$ cat src/rtl/shift_left_pc.sv
// shift_left_pc: MIPS J/JAL jump-target generator.
// The combinational target {pc[31:28], i, 2'b00} feeds the PC-select mux in
// the same cycle; an optional registered copy with a sticky valid flag serves
// pipelined or multi-cycle consumers.
module shift_left_pc (
   input  logic [25:0] i,
   input  logic [31:0] pc,
   output logic [31:0] out,
   input  logic        clk,
   input  logic        rst_n,
   input  logic        load,
   output logic [31:0] out_q,
   output logic        out_valid
);

   // Only the 256 MB region bits of the PC take part in the jump target;
   // the remaining PC bits are intentionally dropped.
   logic unused_pc_low;
   assign unused_pc_low = ^pc[27:0];

   // Pure wiring: the region bits stay on top, the word index sits below,
   // and the two byte-offset bits are zero. No adder, so no carry can leak
   // from the index into the region bits.
   always_comb begin
      out = {pc[31:28], i, 2'b00};
   end

   // Capture the target on load; valid stays set until the next reset.
   always_ff @(posedge clk or negedge rst_n) begin
      // NOTE: non-blocking assignments keep every register sampling the
      // pre-edge values, so ordering between statements cannot matter.
      if (!rst_n) begin
         out_q     <= 32'h0;
         out_valid <= 1'b0;
      end else if (load) begin
         out_q     <= out;
         out_valid <= 1'b1;
      end
   end

endmodule

$ cat config.mk
export PLATFORM = asap7
export DESIGN_NAME = shift_left_pc
export DESIGN_NICKNAME = d
export VERILOG_FILES = /design/src/rtl/shift_left_pc.sv
export SDC_FILE = /design/constraint.sdc
export NUM_CORES = 1
export LEC_CHECK = 0
export ABC_AREA = 1
export BUFFER_PORTS_ARGS = -buffer_cell BUFx2_ASAP7_75t_R
export CAP_MARGIN = 20
export CORE_MARGIN = 1
export CORE_UTILIZATION = 45
export CORNER = TC
export DETAILED_ROUTE_END_ITERATION = 6
export GPL_TIMING_DRIVEN = 1
export PLACE_DENSITY_LB_ADDON = 0.05
export SETUP_SLACK_MARGIN = 15.0
export SLEW_MARGIN = 20
export SYNTH_ARGS = -nofsm -noshare
export SYNTH_HDL_FRONTEND = slang
export SYNTH_SLANG_ARGS = --single-unit
$ cat constraint.sdc
# times in ps, capacitances in fF
create_clock -name clk -period 292 [get_ports clk]
set_input_delay 43.8 -clock clk [delete_from_list [all_inputs] [get_ports clk]]
set_output_delay 43.8 -clock clk [all_outputs]
set_load 10 [all_outputs]
$ cat asap7_excerpts/config.mk
# Excerpt of asap7/config.mk
# The design's config.mk overrides what is set with ?=.
export DONT_USE_CELLS          = *x1p*_ASAP7* *xp*_ASAP7*
export DONT_USE_CELLS          += SDF* ICG*
export IO_PLACER_H             ?= M4
export IO_PLACER_V             ?= M5
export MIN_ROUTING_LAYER       ?= M2
export MIN_CLK_ROUTING_LAYER   ?= M4
export MAX_ROUTING_LAYER       ?= M7
$ cat asap7_excerpts/tech.lef
# Excerpt of asap7/lef/asap7_tech_1x_201209.lef
LAYER M1
  TYPE ROUTING ;
  DIRECTION VERTICAL ;
  PITCH 0.036 ;
  WIDTH 0.018 ;
END M1
LAYER M2
  TYPE ROUTING ;
  DIRECTION HORIZONTAL ;
  WIDTH 0.018 ;
  PITCH 0.045 0.036 ;
END M2
LAYER M3
  TYPE ROUTING ;
  DIRECTION VERTICAL ;
  PITCH 0.036 ;
  WIDTH 0.018 ;
END M3
LAYER M4
  TYPE ROUTING ;
  DIRECTION HORIZONTAL ;
  PITCH 0.048 ;
  WIDTH 0.024 ;
END M4
LAYER M5
  TYPE ROUTING ;
  DIRECTION VERTICAL ;
  PITCH 0.048 ;
  WIDTH 0.024 ;
END M5
LAYER M6
  TYPE ROUTING ;
  DIRECTION HORIZONTAL ;
  PITCH 0.064 ;
  WIDTH 0.032 ;
END M6
LAYER M7
  TYPE ROUTING ;
  DIRECTION VERTICAL ;
  PITCH 0.064 ;
  WIDTH 0.032 ;
  TYPE ROUTING ;
  DIRECTION VERTICAL ;
END M7
# Excerpt of asap7/lef/asap7sc7p5t_28_R_1x_220121a.lef
SITE asap7sc7p5t
  CLASS CORE ;
  SIZE 0.054 BY 0.270 ;
END asap7sc7p5t
$ cat asap7_excerpts/setRC.tcl
# Excerpt of asap7/setRC.tcl
# kohm/um and fF/um, for estimates until the routed wires are extracted.
set_layer_rc -layer M2 -resistance 4.62311E-02 -capacitance 1.84542E-01
set_layer_rc -layer M3 -resistance 3.63251E-02 -capacitance 1.53955E-01
set_layer_rc -layer M4 -resistance 2.03083E-02 -capacitance 1.89434E-01
set_layer_rc -layer M5 -resistance 1.93005E-02 -capacitance 1.71593E-01
set_layer_rc -layer M6 -resistance 1.18619E-02 -capacitance 1.76146E-01
set_layer_rc -layer M7 -resistance 1.25311E-02 -capacitance 1.47030E-01
set_wire_rc -signal -resistance 3.23151E-02 -capacitance 1.73323E-01
set_wire_rc -clock -resistance 5.13971E-02 -capacitance 1.44549E-01
$ cat asap7_excerpts/cells.lib
/* Parts of the Liberty data used for synthesis and timing (excerpt, values as in the source). It
   holds, for a selection of cell families, the type with the most instances after synthesis of the
   first run. It also covers part of the worst setup path after synthesis of the first run. Delay
   tables are given for some arcs of that path, cut to the rows and columns near its slews and
   loads. The other tables are samples, cut to their first index points. Units and nominal
   conditions, the same in each file, are given once. Other cells, attributes and tables are
   omitted. */
/* asap7/lib/NLDM/asap7sc7p5t_INVBUF_RVT_TT_nldm_220122.lib.gz */
library (asap7sc7p5t_INVBUF_RVT_TT_nldm_211120) {
  delay_model : table_lookup;
  capacitive_load_unit (1,ff);
  leakage_power_unit : "1pW";
  time_unit : "1ps";
  voltage_unit : "1V";
  nom_temperature : 25;
  nom_voltage : 0.7;
  operating_conditions (PVT_0P7V_25C) {
    process : 1;
    temperature : 25;
    voltage : 0.7;
  }
  lu_table_template (delay_template_7x7_x1) {
    variable_1 : input_net_transition;
    variable_2 : total_output_net_capacitance;
  }
  cell (BUFx2_ASAP7_75t_R) {
    area : 0.0729;
    leakage_power () {
      value : 136.426;
    }
    pin (Y) {
      direction : output;
      function : "A";
      max_capacitance : 92.16;
    }
    pin (A) {
      direction : input;
      capacitance : 0.534279;
    }
  }
  cell (INVx1_ASAP7_75t_R) {
    area : 0.04374;
    leakage_power () {
      value : 51.1588;
    }
    pin (Y) {
      direction : output;
      function : "!A";
      max_capacitance : 46.08;
      timing () {
        related_pin : "A";
        timing_sense : negative_unate;
        timing_type : combinational;
        cell_rise (delay_template_7x7_x1) {
          index_1 ("20, 40");
          index_2 ("2.88, 5.76, 11.52");
          values ( \
            "21.1646, 32.4575, 55.0418", \
            "28.2361, 39.9619, 62.513" \
          );
        }
      }
    }
    pin (A) {
      direction : input;
      capacitance : 0.619928;
    }
  }
}
/* asap7/lib/NLDM/asap7sc7p5t_SEQ_RVT_TT_nldm_220123.lib */
library (asap7sc7p5t_SEQ_RVT_TT_nldm_220123) {
  lu_table_template (delay_template_7x7) {
    variable_1 : input_net_transition;
    variable_2 : total_output_net_capacitance;
  }
  power_lut_template (passive_power_template_7x1) {
    variable_1 : input_transition_time;
  }
  cell (DFFASRHQNx1_ASAP7_75t_R) {
    area : 0.37908;
    leakage_power () {
      value : 288.555;
    }
    pin (QN) {
      direction : output;
      function : "IQN";
      max_capacitance : 46.08;
      timing () {
        related_pin : "CLK";
        timing_sense : non_unate;
        timing_type : rising_edge;
        cell_fall (delay_template_7x7) {
          index_1 ("5, 10");
          index_2 ("0.72, 1.44");
          values ( \
            "52.3163, 58.133", \
            "54.0278, 59.8579" \
          );
        }
      }
    }
    pin (CLK) {
      direction : input;
      capacitance : 0.462899;
      internal_power () {
        when : "(!D * !RESETN * !SETN * !QN)";
        rise_power (passive_power_template_7x1) {
          index_1 ("5, 10, 20");
          values ( \
            "0.267014, 0.264108, 0.259228" \
          );
        }
      }
    }
    pin (D) {
      direction : input;
      capacitance : 0.561679;
    }
    pin (RESETN) {
      direction : input;
      capacitance : 0.73979;
    }
    pin (SETN) {
      direction : input;
      capacitance : 1.07945;
    }
    ff (IQN,IQNN) {
      clear : "!SETN";
      clocked_on : "CLK";
      next_state : "!D";
      preset : "!RESETN";
    }
  }
}
/* asap7/lib/NLDM/asap7sc7p5t_SIMPLE_RVT_TT_nldm_211120.lib.gz */
library (asap7sc7p5t_SIMPLE_RVT_TT_nldm_211120) {
  lu_table_template (delay_template_7x7_x1) {
    variable_1 : input_net_transition;
    variable_2 : total_output_net_capacitance;
  }
  cell (OR2x2_ASAP7_75t_R) {
    area : 0.08748;
    pin (Y) {
      direction : output;
      function : "(A) + (B)";
      max_capacitance : 92.16;
      timing () {
        related_pin : "B";
        timing_sense : positive_unate;
        timing_type : combinational;
        cell_rise (delay_template_7x7_x1) {
          index_1 ("80, 160");
          index_2 ("1.44, 2.88, 5.76");
          values ( \
            "36.1369, 39.7059, 45.89", \
            "46.4171, 50.254, 56.6471" \
          );
        }
      }
    }
    pin (A) {
      direction : input;
      capacitance : 0.506717;
    }
    pin (B) {
      direction : input;
      capacitance : 0.520764;
    }
  }
}
# [Word-level counts from Yosys, hierarchy flattened]
# Cells that the tools add are included.
# W data, S select, Z words.
[totals] regBits=31 inputBits=61 word_cells=2

# [Depth between registers and ports, before layout]
# Gate-level depths: netlist of the first run.
[depth] word_depth=0 ltp_mapped=4 ltp_nobuf=2

# [Least setup slack after synthesis of the first run]
# Ideal clock, no wire load.
[synth_path] path_kind="reg-to-reg" start="register out_valid (netlist name)" end="register out_valid" arrival_ps=136.7 required_time_ps=272.5 setup_slack_ps=135.7 path_stages_with_launch=3 n_path_buf=0 path_cell_list="DFFASRHQNx1 INVx1 OR2x2"
[synth_rtl] element="to (signal assigned)" line_no="34" source="out_valid <= 1'b0;"
[synth_rtl] element="to (signal assigned)" line_no="37" source="out_valid <= 1'b1;"
[synth_rtl] element="to (decl)" line_no="13" source="output logic out_valid"

# [Worst setup path in the final report of the first run]
[layout_path] start="register out_q[29]" end="output port out_q[29]"
[layout_rtl] element="from (decl)" line_no="12" source="output logic [31:0] out_q,"
[layout_rtl] element="from (signal assigned)" line_no="36" source="out_q <= out;"
# No word-level cell between the ends.

# [Cells and area after synthesis of the first run, for the excerpt's cell types]
[synth_cells_by_type] cell_type="BUFx2" count=34 area_um2=2.479
[synth_cells_by_type] cell_type="DFFASRHQNx1" count=31 area_um2=11.751
[synth_cells_by_type] cell_type="INVx1" count=31 area_um2=1.356
[synth_cells_by_type] cell_type="OR2x2" count=1 area_um2=0.087
[synth_cells_by_type] cell_type="other types (7)" count=69 area_um2=8.252
[synth_cells_by_type] cell_type="all cells" count=166 area_um2=23.926

# [Slew, load and delay along the worst setup path after synthesis of the first run]
# Ideal clock, no wire load.
[synth_launch] path_kind="reg-to-reg" launch_clk_at_ps=0.0
[synth_arcs] cell_type="DFFASRHQNx1" arc="CLK to QN" edges="rise to fall" input_slew_ps=0.0 fanout=1 output_load_fF=0.62 arc_delay_ps=49.8
[synth_arcs] cell_type="INVx1" arc="A to Y" edges="fall to rise" input_slew_ps=20.3 fanout=2 output_load_fF=10.52 arc_delay_ps=51.2
[synth_arcs] cell_type="OR2x2" arc="B to Y" edges="rise to rise" input_slew_ps=93.9 fanout=1 output_load_fF=0.56 arc_delay_ps=35.7
[synth_capture] arrival_ps=136.7 required_time_ps=272.5 setup_slack_ps=135.7

==> results of run 1 <==
[sequential cells by signal (all words and copies together) (netlist names)]
signal	flops
out_valid	1
out_q	30
[worst max path at each step]
stage | endpoint | slack, ps | cells after the start
after global routing | out_q[28] | 65 | 2
after detailed placement | out_q[11] | 93 | 4
final | out_q[29] | 75 | 2
after global placement | out_q[11] | 94 | 4
after floorplan | out_valid | 136 | 2
after CTS | out_q[29] | 73 | 2
[layout make-up]
type	count	area, µm²	share of cell area
repair buffers	95	7.09	0.229
multi-input cells	61	6.85	0.222
tie cells	35	1.53	0.0496
flip-flops and latches	31	11.8	0.381
well taps	52	1.52	0.0491
inverters	31	1.36	0.0439
clock buffers	8	0.787	0.0255
[metal layers]
layer,share of wire,wire length (µm),vias to the layer above
M1,-,-,606
M2,0.38,151,779
M3,0.40,158,118
M4,0.12,47,55
M5,0.10,40,0
M6,0,0,0
M7,0,0,-
[layout by cell type (no fill, tap or decap), drive strengths merged]
cell type,instances
BUF,103
INV,31
DFFASRHQN,31
TIEHI,31
OAI21,30
NAND2,30
TIELO,4
OR2,1
[worst reg2reg max path: stages (launching register included)]
cell	delay (ps)
DFFASRHQNx1	60
INVx1	15
OR2x2	20
[logic make-up after synthesis]
group | synth area share
AO/OA/AOI/OAI | 0.146
buffers and inverters | 0.219
flip-flops | 0.491
other | 0.00366
AND/OR/NAND/NOR | 0.140
[per-stage QoR]
| stage | setup WS [ps] | std cells | total power (W) | utilization |
|---|---|---|---|---|
| after global placement | 94.1 | 305 | 0.000254 | 0.592 |
| final | 75.5 | 313 | 0.000334 | 0.608 |
| after detailed placement | 93.5 | 305 | 0.000254 | 0.592 |
| after global routing | 65.1 | 313 | 0.000344 | 0.608 |
| after floorplan | 136 | 199 | 0.000230 | - |
| after CTS | 72.7 | 313 | 0.000336 | 0.608 |
[power groups by stage]
stage | Combinational (W) | Clock (W) | Sequential [W]
after floorplan | 0.000109 | 0 | 0.000121
after global placement | 0.000132 | 0 | 0.000122
after detailed placement | 0.000132 | 0 | 0.000122
after CTS | 0.000132 | 0.0000851 | 0.000119
after global routing | 0.000135 | 0.0000888 | 0.000120
final | 0.000131 | 0.0000837 | 0.000119
==> impl_metrics.json, run 1 <==
{
  "status": "completed",
  "rsz0062_at_grt": "no",
  "synth_top_area_cell": "DFFASRHQNx1",
  "rows": 26,
  "synth.area.top_cells": "DFFASRHQNx1, OAI21x1, BUFx2",
  "die_y_um": 9.29,
  "synth.most_common_cell": "BUFx2",
  "syn_avg_cell_area_um2": 0.144,
  "clock_tree.buffer_depth": 2,
  "tns_ps": 0,
  "fmax_mhz": 4620,
  "min_path_type": "primary input to flip-flop",
  "drt_drc_violations_left": 0,
  "grt_pass1_vias": 1527,
  "cts_tree": "built",
  "gp_congestion": 0.512,
  "fin_crit_ps": 217,
  "fp.dieW_um": 9.29,
  "grt_pass1_wl_um": 670,
  "max_stage_delay_ps": 70,
  "yosys_warnings": 1,
  "io_pins": 126,
  "critPathRequiredTime_ps": 248,
  "grtUsagem4": 0.0352,
  "area_growth_pct": 29.1,
  "wl_per_cell_um": 1.27,
  "dieArea_um2": 86.3,
  "post_dp_cell_area_um2": 30.1,
  "track_usage": 0.0609,
  "crit_family": "flip-flops",
  "fin_skew_ps": 0,
  "io_buffers": 93,
  "drv_cap": 0,
  "crit_slowest_cell": "DFFASRHQNx1",
  "cts-hold-fix-buffers": 0,
  "cts_resized": 0,
  "netlist_area_um2": 23.9,
  "clock-root-buffer": "BUFx2",
  "setup_viol": 0,
  "clk_latency_ps": 49,
  "ys_ff_latch": 31,
  "synth_cells": 166,
  "coreArea_um2": 50.8,
  "clock-sinks": 31,
  "cp-start-kind": "flip-flop",
  "hold_viol": 0,
  "nFillCells": 338,
  "vdd_ir_drop_max_mv": 2.22,
  "grt_max_degree": 32,
  "holdPathEnd": "out_q[4]",
  "hp-start": "i[2]",
  "synth_top_area_share": 0.491,
  "clk_pin_slew_worst_paths_ps": 29,
  "relSlewSlack": 0.564,
  "whs_ps": 8.16,
  "seq_power_share": 0.357,
  "worst_pin_slew_ps": 139,
  "regToRegStartpoint": "out_valid",
  "vias": 1558,
  "rr_endpoint": "out_valid",
  "powerDensity_mw_per_mm2": 10800,
  "post_synth_num_cell_types": 11,
  "first_pass_iters": 2,
  "dp_hpwl_um": 337,
  "criticalPathCategory": "flip-flop to output pin",
  "postCtsSetupBuffers": 0,
  "p_leak_nw": 19.0,
  "totalWireLength_um": 398,
  "period_share": 0.742,
  "use_m2": 0.129,
  "crit_start": "out_q[29]",
  "clkPwrFrac": 0.251,
  "m3_usage": 0.0970,
  "r2r_setup_slack_ps": 184,
  "end_kind": "output pin",
  "holdPathStages": 3,
  "htreeDepth": 2,
  "timing.critical_path.cells": "INVx1 -> BUFx2",
  "intPower_w": 0.000185,
  "fin_area_um2": 30.9,
  "combinationalPowerShare": 0.392,
  "p_sw_w": 0.000149,
  "switching_share": 0.447,
  "n_antenna_cell": 0,
  "drt_iter0_drc": 40,
  "routed_via_density": 4.98,
  "synthArstFlopShare": 1.00,
  "start_util": 0.471,
  "cts_buffers": 5,
  "grt-ovfl-total": 0,
  "seq_area_frac_synth": 0.491,
  "nets": 321,
  "drive_gt1_frac": 0.441,
  "ff2ff_path_depth": 2,
  "cp.arrival_ps": 173,
  "yosys_most_used_dff": "DFFASRHQNx1",
  "drv_slew": 0,
  "antenna_left": 0,
  "grt_busiest_layer": "M2",
  "crit_fanout": 2,
  "synth_common_cells": "BUFx2, DFFASRHQNx1, INVx1, OAI21x1, NAND2x1",
  "path_buf_inv": 2
}
(Power assumes the default switching activity.)
==> run 2, diff against run 1 <==
Settings changed: ABC_AREA 1 to 0, CORE_UTILIZATION 45 to 43.
Clock period 292 ps to 200 ps, I/O delays scaled along.
==> impl_metrics.json, run 2 <==
{
  "fin_util": 0.652,
  "dieArea_um2": 84.6,
  "cp-start-kind": "flip-flop",
  "clock-sinks": 31,
  "clock_tree.buffer_depth": 2,
  "power_w": 0.000508,
  "tns_ps": 0,
  "coreArea_um2": 50.0,
  "cp.arrival_ps": 156,
  "critPathRequiredTime_ps": 170,
  "fin_crit_ps": 186,
  "synth-simple-area-share": 0.122,
  "drv_slew": 0,
  "wl_per_cell_um": 1.38,
  "final_cell_mix": "BUFx2, DFFASRHQNx1, TIEHIx1, BUFx6f",
  "relSlewSlack": 0.583,
  "totalWireLength_um": 441,
  "synthArstFlopShare": 1.00,
  "n_antenna_cell": 0,
  "synth_cells": 166,
  "seq_area_um2": 11.8,
  "synth_common_cells": "BUFx2, DFFASRHQNx1, INVx1, AND2x2, AO21x2",
  "synth_fa_ha_area_frac": 0,
  "routed_via_density": 4.97,
  "period_share": 0.931,
  "fmax_mhz": 5370,
  "yosys_warnings": 1,
  "nFillCells": 323,
  "dp_hpwl_um": 326,
  "p_sw_w": 0.000210,
  "io_pins": 126,
  "area_growth_pct": 46.3,
  "status": "completed",
  "htreeDepth": 2,
  "grt_pass1_wl_um": 716,
  "track_usage": 0.0666,
  "seq_power_share": 0.329,
  "netlist_area_um2": 22.3,
  "largest_register_ffs": 30,
  "first_pass_iters": 3,
  "io_buffers": 93,
  "wl_m2_um": 144,
  "powerDensity_mw_per_mm2": 15600,
  "crit_fanout": 2,
  "hold_viol": 0,
  "max_flop_register": "out_q",
  "synth.area.top_cells": "DFFASRHQNx1, AO21x2, AND2x2",
  "yosys_most_used_dff": "DFFASRHQNx1",
  "setup_viol": 0,
  "nets": 327,
  "synth_comb_area_leader": "buffers and inverters",
  "synth_top_area_share": 0.527,
  "drive_gt1_frac": 0.704,
  "criticalPathCategory": "flip-flop to output pin",
  "ys_ff_latch": 31,
  "multiInputGateArea_um2": 5.77,
  "clk_latency_ps": 49,
  "synthXorXnorAreaFrac": 0,
  "vias": 1585,
  "worst_pin_slew_ps": 133,
  "combinationalPowerShare": 0.446,
  "clock-root-buffer": "BUFx2",
  "min_path_type": "primary input to async pin",
  "p_leak_nw": 25.1,
  "vdd_ir_drop_max_mv": 3.00,
  "end_kind": "output pin",
  "grt_pass1_vias": 1592,
  "gp_congestion": 0.511,
  "cts_tree": "built",
  "post_synth_num_cell_types": 11,
  "rows": 26,
  "synth.most_common_cell": "BUFx2",
  "cts_buffers": 5,
  "synth_top_area_cell": "DFFASRHQNx1",
  "final_common_cell": "BUFx2",
  "start_util": 0.446,
  "seq_area_frac_synth": 0.527,
  "drv_cap": 0,
  "grt_max_degree": 32,
  "syn_avg_cell_area_um2": 0.134,
  "antenna_left": 0,
  "clkPwrFrac": 0.224,
  "synth_compound_area_frac": 0.137,
  "drt_drc_violations_left": 0,
  "clk_pin_slew_worst_paths_ps": 29,
  "die_y_um": 9.20,
  "grt-ovfl-total": 0,
  "route.m3.wl_um": 203,
  "drt_iter0_drc": 20,
  "switching_share": 0.414,
  "intPower_w": 0.000298,
  "fp.dieW_um": 9.20,
  "largestRegisters": "out_q: 30 flops, out_valid: 1 flops",
  "rsz0062_at_grt": "yes",
  "fin_skew_ps": 0,
  "wl_m4_um": 54
}
[run 2: cell types whose count changed after synthesis, moves of 3 or more]
| cell | change |
|---|---|
| AND2x2 | +30 |
| NAND2x2 | -11 |
| BUFx12f | -4 |
| OAI21x1 | -30 |
| BUFx6f | +3 |
| NAND2x1 | -18 |
| AO21x2 | +30 |
[run 2: power groups by stage]
stage	clock (W)	sequential (W)	combinational, W
2_1_floorplan	0	0.000169	0.000162
3_5_place_dp	0	0.000169	0.000196
3_3_place_gp	0	0.000169	0.000197
5_1_grt	0.000122	0.000168	0.000233
4_1_cts	0.000116	0.000165	0.000223
6_report	0.000114	0.000167	0.000227
[run 2: metal layers]
metal	vias up	track usage	part of all wire
M4	59	0.0471	0.12
M3	114	0.126	0.46
M7	-	0	0
M5	0	0.0392	0.088
M6	0	0	0
M1	618	-	-
M2	794	0.118	0.33
[run 2: final cells by class]
type,count,share of cell area
clock buffers,8,0.0219
well taps,52,0.0465
inverters,32,0.0519
tie cells,35,0.0469
repair buffers,100,0.295
multi-input cells,61,0.177
flip-flops and latches,31,0.360
[run 2: worst paths after layout]
| path | from | to | slack [ps] | depth (start not counted) |
|---|---|---|---|---|
| worst max register to register | out_q[24] | out_q[24] | 71 | 3 |
| worst min register to register | out_valid | out_valid | 69 | 2 |
| min in group clk | i[4] | out_q[6] | 14 | 3 |
| max in group asynchronous | rst_n | out_q[22] | 153 | 2 |
| worst min-delay path | rst_n | out_q[20] | 12 | 2 |
| worst max-delay path | out_q[2] | out_q[2] | 14 | 2 |
[run 2: logic make-up (layout without fill, tap and decap cells)]
family | after synthesis | after routing
other | 2 | 35
AND/OR/NAND/NOR | 31 | 31
buffers and inverters | 72 | 140
flip-flops | 31 | 31
AO/OA/AOI/OAI | 30 | 30
[run 2: stage by stage]
step | hold WS [ps] | area, µm² | setup WS [ps] | instances
4_1_cts | 12.6 | 31.8 | 10.3 | 315
2_1_floorplan | 8.84 | 23.7 | 47.3 | 199
6_report | 12.3 | 32.6 | 13.8 | 319
3_3_place_gp | 56.3 | 28.9 | 37.5 | 305
3_5_place_dp | 56.7 | 28.9 | 36.7 | 305
5_1_grt | 9.71 | 32.6 | 6.35 | 319
[run 2: timing repair]
item	CTS	global route
setup buffers	1	4
hold buffers	1	0
setup endpoints to repair	31	31
resized for setup	87	25
endpoints found under the hold margin	5	0
[run 2: worst max-delay path: stages (launching register included)]
cell         delay, ps
DFFASRHQNx1         62
INVx1               18
BUFx6f              26
